`config.mk`:
```
export PLATFORM = ihp-sg13g2
export DESIGN_NAME = icache_line_assembler
export DESIGN_NICKNAME = d
export VERILOG_FILES = /design/src/rtl/icache_line_assembler.sv
export SDC_FILE = /design/constraint.sdc
export NUM_CORES = 2
export LEC_CHECK = 0
export ABC_AREA = 0
export BUFFER_PORTS_ARGS = -buffer_cell sg13g2_buf_2
export CAP_MARGIN = 20
export CORE_ASPECT_RATIO = 0.7
export CORE_MARGIN = 25
export CORE_UTILIZATION = 50
export CTS_BUF_LIST = sg13g2_buf_16
export DETAILED_ROUTE_END_ITERATION = 10
export PLACE_DENSITY = 0.71
export SLEW_MARGIN = 20
export SYNTH_ARGS = -nofsm -noshare
export SYNTH_HDL_FRONTEND = slang
export SYNTH_SLANG_ARGS = --single-unit
```
`constraint.sdc`:
```
create_clock -name clk -period 1.7 [get_ports clk]
set_input_delay 0.425 -clock clk [delete_from_list [all_inputs] [get_ports clk]]
set_output_delay 0.425 -clock clk [all_outputs]
set_load 0.005 [all_outputs]
```
`src/rtl/icache_line_assembler.sv`:
```
// icache_line_assembler
//   Gathers interleaved, out-of-order response beats into complete I$ lines
//   for up to SLOTS outstanding fills. Each complete line is handed to the
//   cache write port through a valid/ready output register, together with a
//   pseudo-random victim way.
//   Optional feature macro: ICACHE_ACK_ERR_EN (bus-error tracking per slot).
module icache_line_assembler #(
  parameter int LOG_WAYS     = 2,
  parameter int BEATS        = 2,
  parameter int BEAT_W       = 256,
  parameter int SLOTS        = 2,
  parameter int TID_W        = 4,
  parameter int TID_SLOT_LSB = 2,
  parameter int ADR_W        = 32
) (
  input  logic                          clk,
  input  logic                          rst_n,
  input  logic                          resp_ack,
  input  logic [TID_W-1:0]              resp_tid,
  input  logic [ADR_W-1:0]              resp_adr,
  input  logic [BEAT_W-1:0]             resp_dat,
  input  logic                          resp_err,
  input  logic [(2**TID_W)*ADR_W-1:0]   vtags,
  output logic                          wr_ic,
  input  logic                          wr_rdy,
  output logic [ADR_W-1:0]              line_vtag,
  output logic [ADR_W-1:0]              line_ptag,
  output logic [BEATS*BEAT_W-1:0]       line_data,
  output logic                          line_err,
  output logic [LOG_WAYS-1:0]           way,
  output logic                          dup_beat,
  output logic [SLOTS-1:0]              slot_busy
);

  // Derived widths. SLOTS and BEATS are assumed to be at least 2 so the
  // slot and beat index fields are never zero width.
  localparam int LOG_BEATS = $clog2(BEATS);
  localparam int BEAT_B    = $clog2(BEAT_W / 8);
  localparam int LOG_SLOTS = $clog2(SLOTS);
  localparam int LINE_B    = $clog2(BEATS * BEAT_W / 8);
  localparam int LINE_W    = BEATS * BEAT_W;

  // Byte-offset-within-line mask; tags are presented with these bits zero.
  localparam logic [ADR_W-1:0] LMASK = ADR_W'((64'd1 << LINE_B) - 64'd1);

  // ---------------------------------------------------------------------
  // Slot storage
  // ---------------------------------------------------------------------
  logic [BEATS-1:0]     r_v     [SLOTS];
  logic [LINE_W-1:0]    r_data  [SLOTS];
  logic [ADR_W-1:0]     r_vtag  [SLOTS];
  logic [ADR_W-1:0]     r_ptag  [SLOTS];
  logic [LOG_SLOTS-1:0] r_rr;
  logic [16:0]          r_lfsr;

  // Output register
  logic                 r_wr_ic;
  logic [ADR_W-1:0]     r_line_vtag;
  logic [ADR_W-1:0]     r_line_ptag;
  logic [LINE_W-1:0]    r_line_data;
  logic                 r_line_err;
  logic [LOG_WAYS-1:0]  r_way;
  logic                 r_dup;

  // Incoming beat decode
  logic [LOG_SLOTS-1:0] w_slot;
  logic [LOG_BEATS-1:0] w_bi;
  logic                 w_hit_valid;
  logic                 w_accept;
  logic [ADR_W-1:0]     w_beat_vtag;
  logic [ADR_W-1:0]     w_beat_ptag;

  assign w_slot      = resp_tid[TID_SLOT_LSB +: LOG_SLOTS];
  assign w_bi        = resp_adr[BEAT_B +: LOG_BEATS];
  // A beat landing on an already-valid position is a duplicate. This also
  // covers complete slots (every position valid), including the slot being
  // unloaded this very cycle.
  assign w_hit_valid = r_v[w_slot][w_bi];
  assign w_accept    = resp_ack & ~w_hit_valid;
  assign w_beat_vtag = vtags[resp_tid*ADR_W +: ADR_W] & ~LMASK;
  assign w_beat_ptag = resp_adr & ~LMASK;

  // Per-slot status flags
  logic [SLOTS-1:0] w_complete;

  for (genvar gi = 0; gi < SLOTS; gi++) begin : g_slot_status
    assign w_complete[gi] = &r_v[gi];
    assign slot_busy[gi]  = |r_v[gi];
  end

  // ---------------------------------------------------------------------
  // Optional bus-error tracking
  // ---------------------------------------------------------------------
`ifdef ICACHE_ACK_ERR_EN
  logic [SLOTS-1:0] r_err;
  logic             w_beat_err;
  assign w_beat_err = resp_err;
`else
  logic             w_unused_err;
  assign w_unused_err = resp_err;
`endif

  // ---------------------------------------------------------------------
  // Round-robin pick of the first complete slot at or after r_rr
  // ---------------------------------------------------------------------
  logic                 w_can_load;
  logic                 w_sel_found;
  logic [LOG_SLOTS-1:0] w_sel;
  logic [LOG_SLOTS-1:0] w_idx;
  logic                 w_load;

  assign w_can_load = ~r_wr_ic | wr_rdy;

  // Scan from the farthest offset down so the nearest complete slot wins.
  always_comb begin
    w_sel_found = 1'b0;
    w_sel       = r_rr;
    w_idx       = r_rr;
    for (int k = SLOTS - 1; k >= 0; k--) begin
      w_idx = r_rr + LOG_SLOTS'(k);
      if (w_complete[w_idx]) begin
        w_sel_found = 1'b1;
        w_sel       = w_idx;
      end
    end
  end

  assign w_load = w_can_load & w_sel_found;

  // ---------------------------------------------------------------------
  // Slot update: accept new beats, release the slot being unloaded
  // ---------------------------------------------------------------------
  // Accept and release never target the same slot: an accepted beat needs
  // an incomplete slot, a released slot is complete.
  always_ff @(posedge clk or negedge rst_n) begin
    if (!rst_n) begin
      for (int s = 0; s < SLOTS; s++) begin
        r_v[s]    <= '0;
        r_data[s] <= '1;
        r_vtag[s] <= '0;
        r_ptag[s] <= '0;
      end
    end else begin
      for (int s = 0; s < SLOTS; s++) begin
        if (w_load && (w_sel == LOG_SLOTS'(s))) begin
          r_v[s]    <= '0;
          r_data[s] <= '1;
        end else if (w_accept && (w_slot == LOG_SLOTS'(s))) begin
          r_v[s][w_bi] <= 1'b1;
`ifdef ICACHE_ACK_ERR_EN
          // Errored beats keep the all-ones fill pattern.
          if (!w_beat_err) begin
            r_data[s][w_bi*BEAT_W +: BEAT_W] <= resp_dat;
          end
`else
          r_data[s][w_bi*BEAT_W +: BEAT_W] <= resp_dat;
`endif
          r_vtag[s] <= w_beat_vtag;
          r_ptag[s] <= w_beat_ptag;
        end
      end
    end
  end

`ifdef ICACHE_ACK_ERR_EN
  // Sticky per-slot error flag, cleared when the slot is unloaded.
  always_ff @(posedge clk or negedge rst_n) begin
    if (!rst_n) begin
      r_err <= '0;
    end else begin
      for (int s = 0; s < SLOTS; s++) begin
        if (w_load && (w_sel == LOG_SLOTS'(s))) begin
          r_err[s] <= 1'b0;
        end else if (w_accept && w_beat_err && (w_slot == LOG_SLOTS'(s))) begin
          r_err[s] <= 1'b1;
        end
      end
    end
  end
`endif

  // ---------------------------------------------------------------------
  // Output register: load a complete line or drain the held one
  // ---------------------------------------------------------------------
  always_ff @(posedge clk or negedge rst_n) begin
    if (!rst_n) begin
      r_wr_ic     <= 1'b0;
      r_line_vtag <= '0;
      r_line_ptag <= '0;
      r_line_data <= '0;
      r_line_err  <= 1'b0;
      r_way       <= '0;
    end else if (w_load) begin
      r_wr_ic     <= 1'b1;
      r_line_vtag <= r_vtag[w_sel];
      r_line_ptag <= r_ptag[w_sel];
      r_line_data <= r_data[w_sel];
`ifdef ICACHE_ACK_ERR_EN
      r_line_err  <= r_err[w_sel];
`else
      r_line_err  <= 1'b0;
`endif
      r_way       <= r_lfsr[LOG_WAYS-1:0];
    end else if (wr_rdy) begin
      r_wr_ic     <= 1'b0;
    end
  end

  // Round-robin pointer advances past the slot just unloaded.
  always_ff @(posedge clk or negedge rst_n) begin
    if (!rst_n) begin
      r_rr <= '0;
    end else if (w_load) begin
      r_rr <= w_sel + 1'b1;
    end
  end

  // Free-running 17-bit Fibonacci LFSR for victim-way selection.
  always_ff @(posedge clk or negedge rst_n) begin
    if (!rst_n) begin
      r_lfsr <= 17'h1;
    end else begin
      r_lfsr <= {r_lfsr[15:0], r_lfsr[16] ^ r_lfsr[13]};
    end
  end

  // One-cycle duplicate-beat indication.
  always_ff @(posedge clk or negedge rst_n) begin
    if (!rst_n) begin
      r_dup <= 1'b0;
    end else begin
      r_dup <= resp_ack & w_hit_valid;
    end
  end

  assign wr_ic     = r_wr_ic;
  assign line_vtag = r_line_vtag;
  assign line_ptag = r_line_ptag;
  assign line_data = r_line_data;
  assign line_err  = r_line_err;
  assign way       = r_way;
  assign dup_beat  = r_dup;

endmodule

```
# == Word level (Yosys, flattened, before mapping) ==
# Cells that the tools add are included.
# classes
addsub,3
n_mul,0
div_mod_pow,0
magnitude_cmp,6
n_eq_ne,0
shift,3
muxes,36
n_bitwise,15
n_reduce_logical,14
# op_table
cell,count
512-bit two-way mux,7
512-bit bitwise mux,2
"256-bit by 34-bit variable shift with 512-bit output, first input constant",1
256-bit by 34-bit variable part select with 512-bit output,1
512-bit by 10-bit variable part select with 32-bit output,1
32-bit two-way mux,6
9-bit negator with 34-bit output,1
2-bit two-way mux,7
1-bit two-way mux,13
2-bit AND reduction,4
"1-bit by 2-bit less-than comparator with 1-bit output, second input constant",3
1-bit NOT,6
2-bit nonzero test,3
1-bit logical AND,5
"2-bit >= comparator, second input constant",2
1-bit NOT with 2-bit output,2
2-bit bitwise OR,2
2-bit OR reduction,2
1-bit AND,3
"1-bit adder, second input constant",2
1-bit demux with 1-bit select,1
"1-bit >= comparator, second input constant",1
1-bit bitwise OR,1
1-bit XOR,1
# totals
ff_bits,1730
latchBits,0
ram_bits,0
rom_bits,0
input_bits,809
out_inout_bits,583
elab_cells,93
memories,0

# == Longest topological paths before layout ==
# logic_depth
word_depth,11
ltp_mapped,11

# == Least setup slack after synthesis ==
# OpenSTA, ideal clock, no wires.
# synth_path
path_type,input to register
start,in resp_adr[5]
end,reg r_data[233] in the netlist's numbering
setup_time_ns,0.123
arrival_ns,1.268
required_time_ns,1.577
slack_ns,0.309
cell_stages,11
n_path_buf,6
path_cell_list,buf_8 > mux2_2 > nor2_2 > buf_8 > nand2b_2 > buf_8 > buf_16 > buf_8 > buf_8 > nand3_1 > o21ai_1
# synth_via
elab_chain_len,6
# synth_lines
item,line_no,rtl
start: declaration,20,"input logic [ADR_W-1:0] resp_adr,"
branches (longest 6 deep; another with 9-bit negator with 34-bit output),-,
end signal: indexed assignment,156,r_data[s][w_bi*BEAT_W +: BEAT_W] <= resp_dat;
end: declaration,50,logic [LINE_W-1:0] r_data [SLOTS];
# Several ways; the timed one is not identified. The select of a mux whose other input is x is not followed.
# A chain may end at the register's enable or synchronous reset.

# == Worst setup path after layout ==
# layout_path
start,"reg r_wr_ic, in the netlist wr_ic"
end,"reg r_line_data[444], in the netlist line_data[444]"
# layout_via
elab_chain_len,3
# layout_lines
item,line_no,rtl
start: declaration,57,logic r_wr_ic;
start signal: assignment,187,r_wr_ic <= 1'b0;
start signal: assignment,194,r_wr_ic <= 1'b1;
start signal: assignment,205,r_wr_ic <= 1'b0;
1-bit NOT,112,assign w_can_load = ~r_wr_ic | wr_rdy;
1-bit bitwise OR,112,
1-bit AND,128,assign w_load = w_can_load & w_sel_found;
end signal: assignment,197,r_line_data <= r_data[w_sel];
end: declaration,60,logic [LINE_W-1:0] r_line_data;
# No other way between the ends.

==> run_results.csv <==
group,metric,value,unit
detailed_routing,drcViolationCount,0,
run,drv_cap,0,
final_layout,nNetsFinal,9872,
cts,clock_latency,0.46,ns
detailed_routing,post_drt_wl_per_cell,41.2,um
placed_design,port_buffers,1276,
cts,htree_levels,5,
floorplanning,core,272000,um^2
timing,period_minus_slack,1.57,ns
global_routing,grt-ovfl-total,0,
floorplanning,die-area,330000,um^2
cts,cts_setup_buffers,0,
final_layout,drive_gt1_frac,0.247,
timing,max_freq,637,MHz
final_layout,syn2layout_area_growth,20.6,%
power,switchingPower,41.7,mW
timing,fin_tns_setup,0,ns
cts,clockBufferDepth,4,
floorplanning,fp.dieH,488,um
run_status,violations,"max-fanout violations",
floorplanning,rows,115,
global_routing,grt_pass1_wl,527000,um
timing,post-route-period-util,0.924,
timing,clock_skew,0.0183,ns
power,p_int,122,mW
worst_setup_path,path_max_fanout,8,
timing,relSlewSlack,0.865,
worst_setup_path,cp_cell_sequence,"nor2b_1, nor2_2, nor2b_1, buf_8, buf_8, buf_8, buf_2, buf_1, a22oi_1, o21ai_1",
worst_setup_path,cp.arrival,1.88,ns
worst_hold_path,min_from,"resp_adr[28]",
timing,hold_viol_final,0,
floorplanning,die_x,676,um
floorplanning,taps,0,
power,vdd_drop_max,20.9,mV
logic_synthesis,syn_area,137000,um^2
worst_setup_path,r2r_slack,0.13,ns
global_routing,groute.usage.overall,0.139,
logic_synthesis,yosysSeqAreaShare,0.613,
detailed_routing,drtAntennaViolNets,0,
final_layout,fin_area,166000,um^2
worst_setup_path,worst_setup_path_start_kind,"flop",
floorplanning,pin_count,1392,
logic_synthesis,yosysWarnings,1,
power,power_frac_comb,0.224,
timing,rsz0062_at_grt,"no",
power,clkPwrFrac,0.216,
placed_design,gp_congestion,0.691,
logic_synthesis,syn_inst,6875,
power,switching_share,0.254,
detailed_routing,drtIter0Drc,4697,
timing,fanout_violations,1,
power,power,164,mW
logic_synthesis,ys_types,30,
timing,setup_violations,0,
placed_design,placedCellCount,8757,
final_layout,n_fill_cell,12900,
worst_setup_path,cp_slowest_stage_delay,0.23,ns
worst_setup_path,crit_path_frequent_cell,"buf_8",
detailed_routing,avgViaCountPerCell,6.94,
worst_setup_path,endpoint_kind,"flop",
worst_setup_path,cp_top_family,"buffers and inverters",
cts,root_buffer,"buf_16",
detailed_routing,routed_wirelength,374000,um
placed_design,pre_cts_slack,-0.275,ns
timing,worst_pin_slew,0.339,ns
power,power_leakage,8080,nW
timing,worst_slack,0.130,ns
power,seq_power_share,0.560,
placed_design,hpwl,304000,um
worst_setup_path,required,2.01,ns
global_routing,antenna_found_initial,8,
global_routing,grt_max_degree,17,
run_status,status,"finished with violations",
cts,cts_tree,"done",
detailed_routing,vias,63000,
floorplanning,start_util,0.505,
placed_design,dpl_cell_area,152000,um^2
cts,numCtsBuffers,264,
worst_setup_path,r2r_start,"wr_ic$_DFFE_PN0P_",
final_layout,multi_input_area,37600,um^2
worst_setup_path,path_buf_inv,5,
worst_setup_path,cp-startpoint,"wr_ic$_DFFE_PN0P_",
logic_synthesis,yosys_register_bits,1718,
final_layout,final_cells,9077,
detailed_routing,first_pass_iters,5,
final_layout,area.sequential,84200,um^2
timing,drv_slew,0,
power,powerDensity,991,nW/um^2
worst_setup_path,critPathKind,"flop to flop",
cts,numClockSinks,1718,
worst_setup_path,crit_slowest_cell,"dfrbpq_1",
cts,clk_pin_slew,0.02,ns
global_routing,grt_pass1_vias,63200,
logic_synthesis,syn_area_per_cell,20.0,um^2
worst_hold_path,hold_class,"input pin to flop",
## cell families (layout without fill, tap and decap cells)
kind of cell	after synthesis	count (layout)	share of synthesized area
buffers and inverters	1487	3671	0.113
multiplexers	169	169	0.0346
flip-flops	1718	1718	0.613
AO/OA/AOI/OAI	2306	2306	0.160
AND/OR/NAND/NOR	1193	1193	0.0788
XOR/XNOR	1	1	0.000106
other	1	19	0.0000529
## worst paths after layout
path,end,cells past startpoint
worst max register to register,line_data[444]$_DFFE_PN0P_,10
max in group asynchronous,r_data[600]$_DFFE_PN1P_,6
worst max-delay path,line_data[444]$_DFFE_PN0P_,10
min in group asynchronous,line_data[335]$_DFFE_PN0P_,2
worst min-delay path,r_ptag[60]$_DFFE_PN0P_,3
worst min register to register,r_lfsr[10]$_DFF_PN0_,0
## repair_timing
action,in CTS,in global routing
gates resized for setup,1,1
endpoints found under the setup margin,2,1
endpoints found under the hold margin,79,0
hold buffers,40,0
## layout make-up
type                            instances  area share
Multi-Input combinational cell       3669       0.227
Clock buffer                          273      0.0748
Timing Repair Buffer                 2811       0.170
Sequential cell                      1718       0.508
Tie cell                               13    0.000570
Inverter                              586      0.0193
Antenna cell                            6    0.000197
Clock inverter                          1   0.0000438
## cell usage in the layout, fill, tap and decap left out, drive strengths merged
cell type       n
tielo          13
nand4           1
a22oi         602
nand2          61
a21oi          23
and2           21
antennanp       6
nor2           14
nand2b         20
nor2b          20
buf          3044
dfrbpq       1718
o21ai        1679
mux2           85
nor4            6
nand3        1042
mux4           84
a221oi          2
nand3b          5
dlygate4sd3    40
inv           587
or2             3
xnor2           1
## tightest hold or removal path: cells and delay by family
| family | cells | cell delay [ns] |
|---|---|---|
| compound gates | 1 | 0.04 |
| simple gates | 1 | 0.03 |
| buf+inv | 1 | 0.06 |
## routing by layer
layer   track usage  vias up  wire, um
Metal1            -    30000         -
Metal2        0.317    30800    181000
Metal3        0.238     2177    175000
Metal4      0.00707       91     16300
Metal5      0.00109        -      1290
## registers in the layout, indices dropped and copies added (netlist names)
signal     cells
r_data      1024
line_data    512
r_ptag        52
r_vtag        52
line_ptag     26
line_vtag     26
r_lfsr        17
r_v            4
way            2
dup_beat       1
r_rr           1
wr_ic          1
## cell usage after synthesis (all sizes together)
cell type,count,area (um^2)
o21ai,1679,15200
nor2b,20,185
a21oi,23,209
or2,3,27.2
buf,901,12400
nand3,1042,9450
nand4,1,10.9
and2,21,191
a221oi,2,29.0
mux4,84,3200
tielo,1,7.26
xnor2,1,14.5
inv,586,3190
a22oi,602,6530
nand3b,5,63.5
nor4,6,131
mux2,85,1550
nand2,61,454
nor2,14,112
dfrbpq,1718,84200
nand2b,20,192
## power groups by stage
stage | Clock [mW] | Combinational [mW] | Sequential, mW
6_report | 35.4 | 36.7 | 91.8
5_1_grt | 36.8 | 40.2 | 93.1
4_1_cts | 35.4 | 36.3 | 91.6
3_5_place_dp | 0 | 35.9 | 92.0
3_3_place_gp | 0 | 34.5 | 91.5
2_1_floorplan | 0 | 20.6 | 88.5
## metrics by stage
| stage | util | hold WS (ns) |
|---|---|---|
| CTS | 0.608 | 0.0000237 |
| floorplan | - | 0.184 |
| detailed placement | 0.560 | 0.184 |
| global route | 0.608 | 0.00343 |
| finish | 0.608 | 0.147 |
| global placement | 0.560 | 0.184 |
Note: power is estimated with default switching activity, not from simulation.
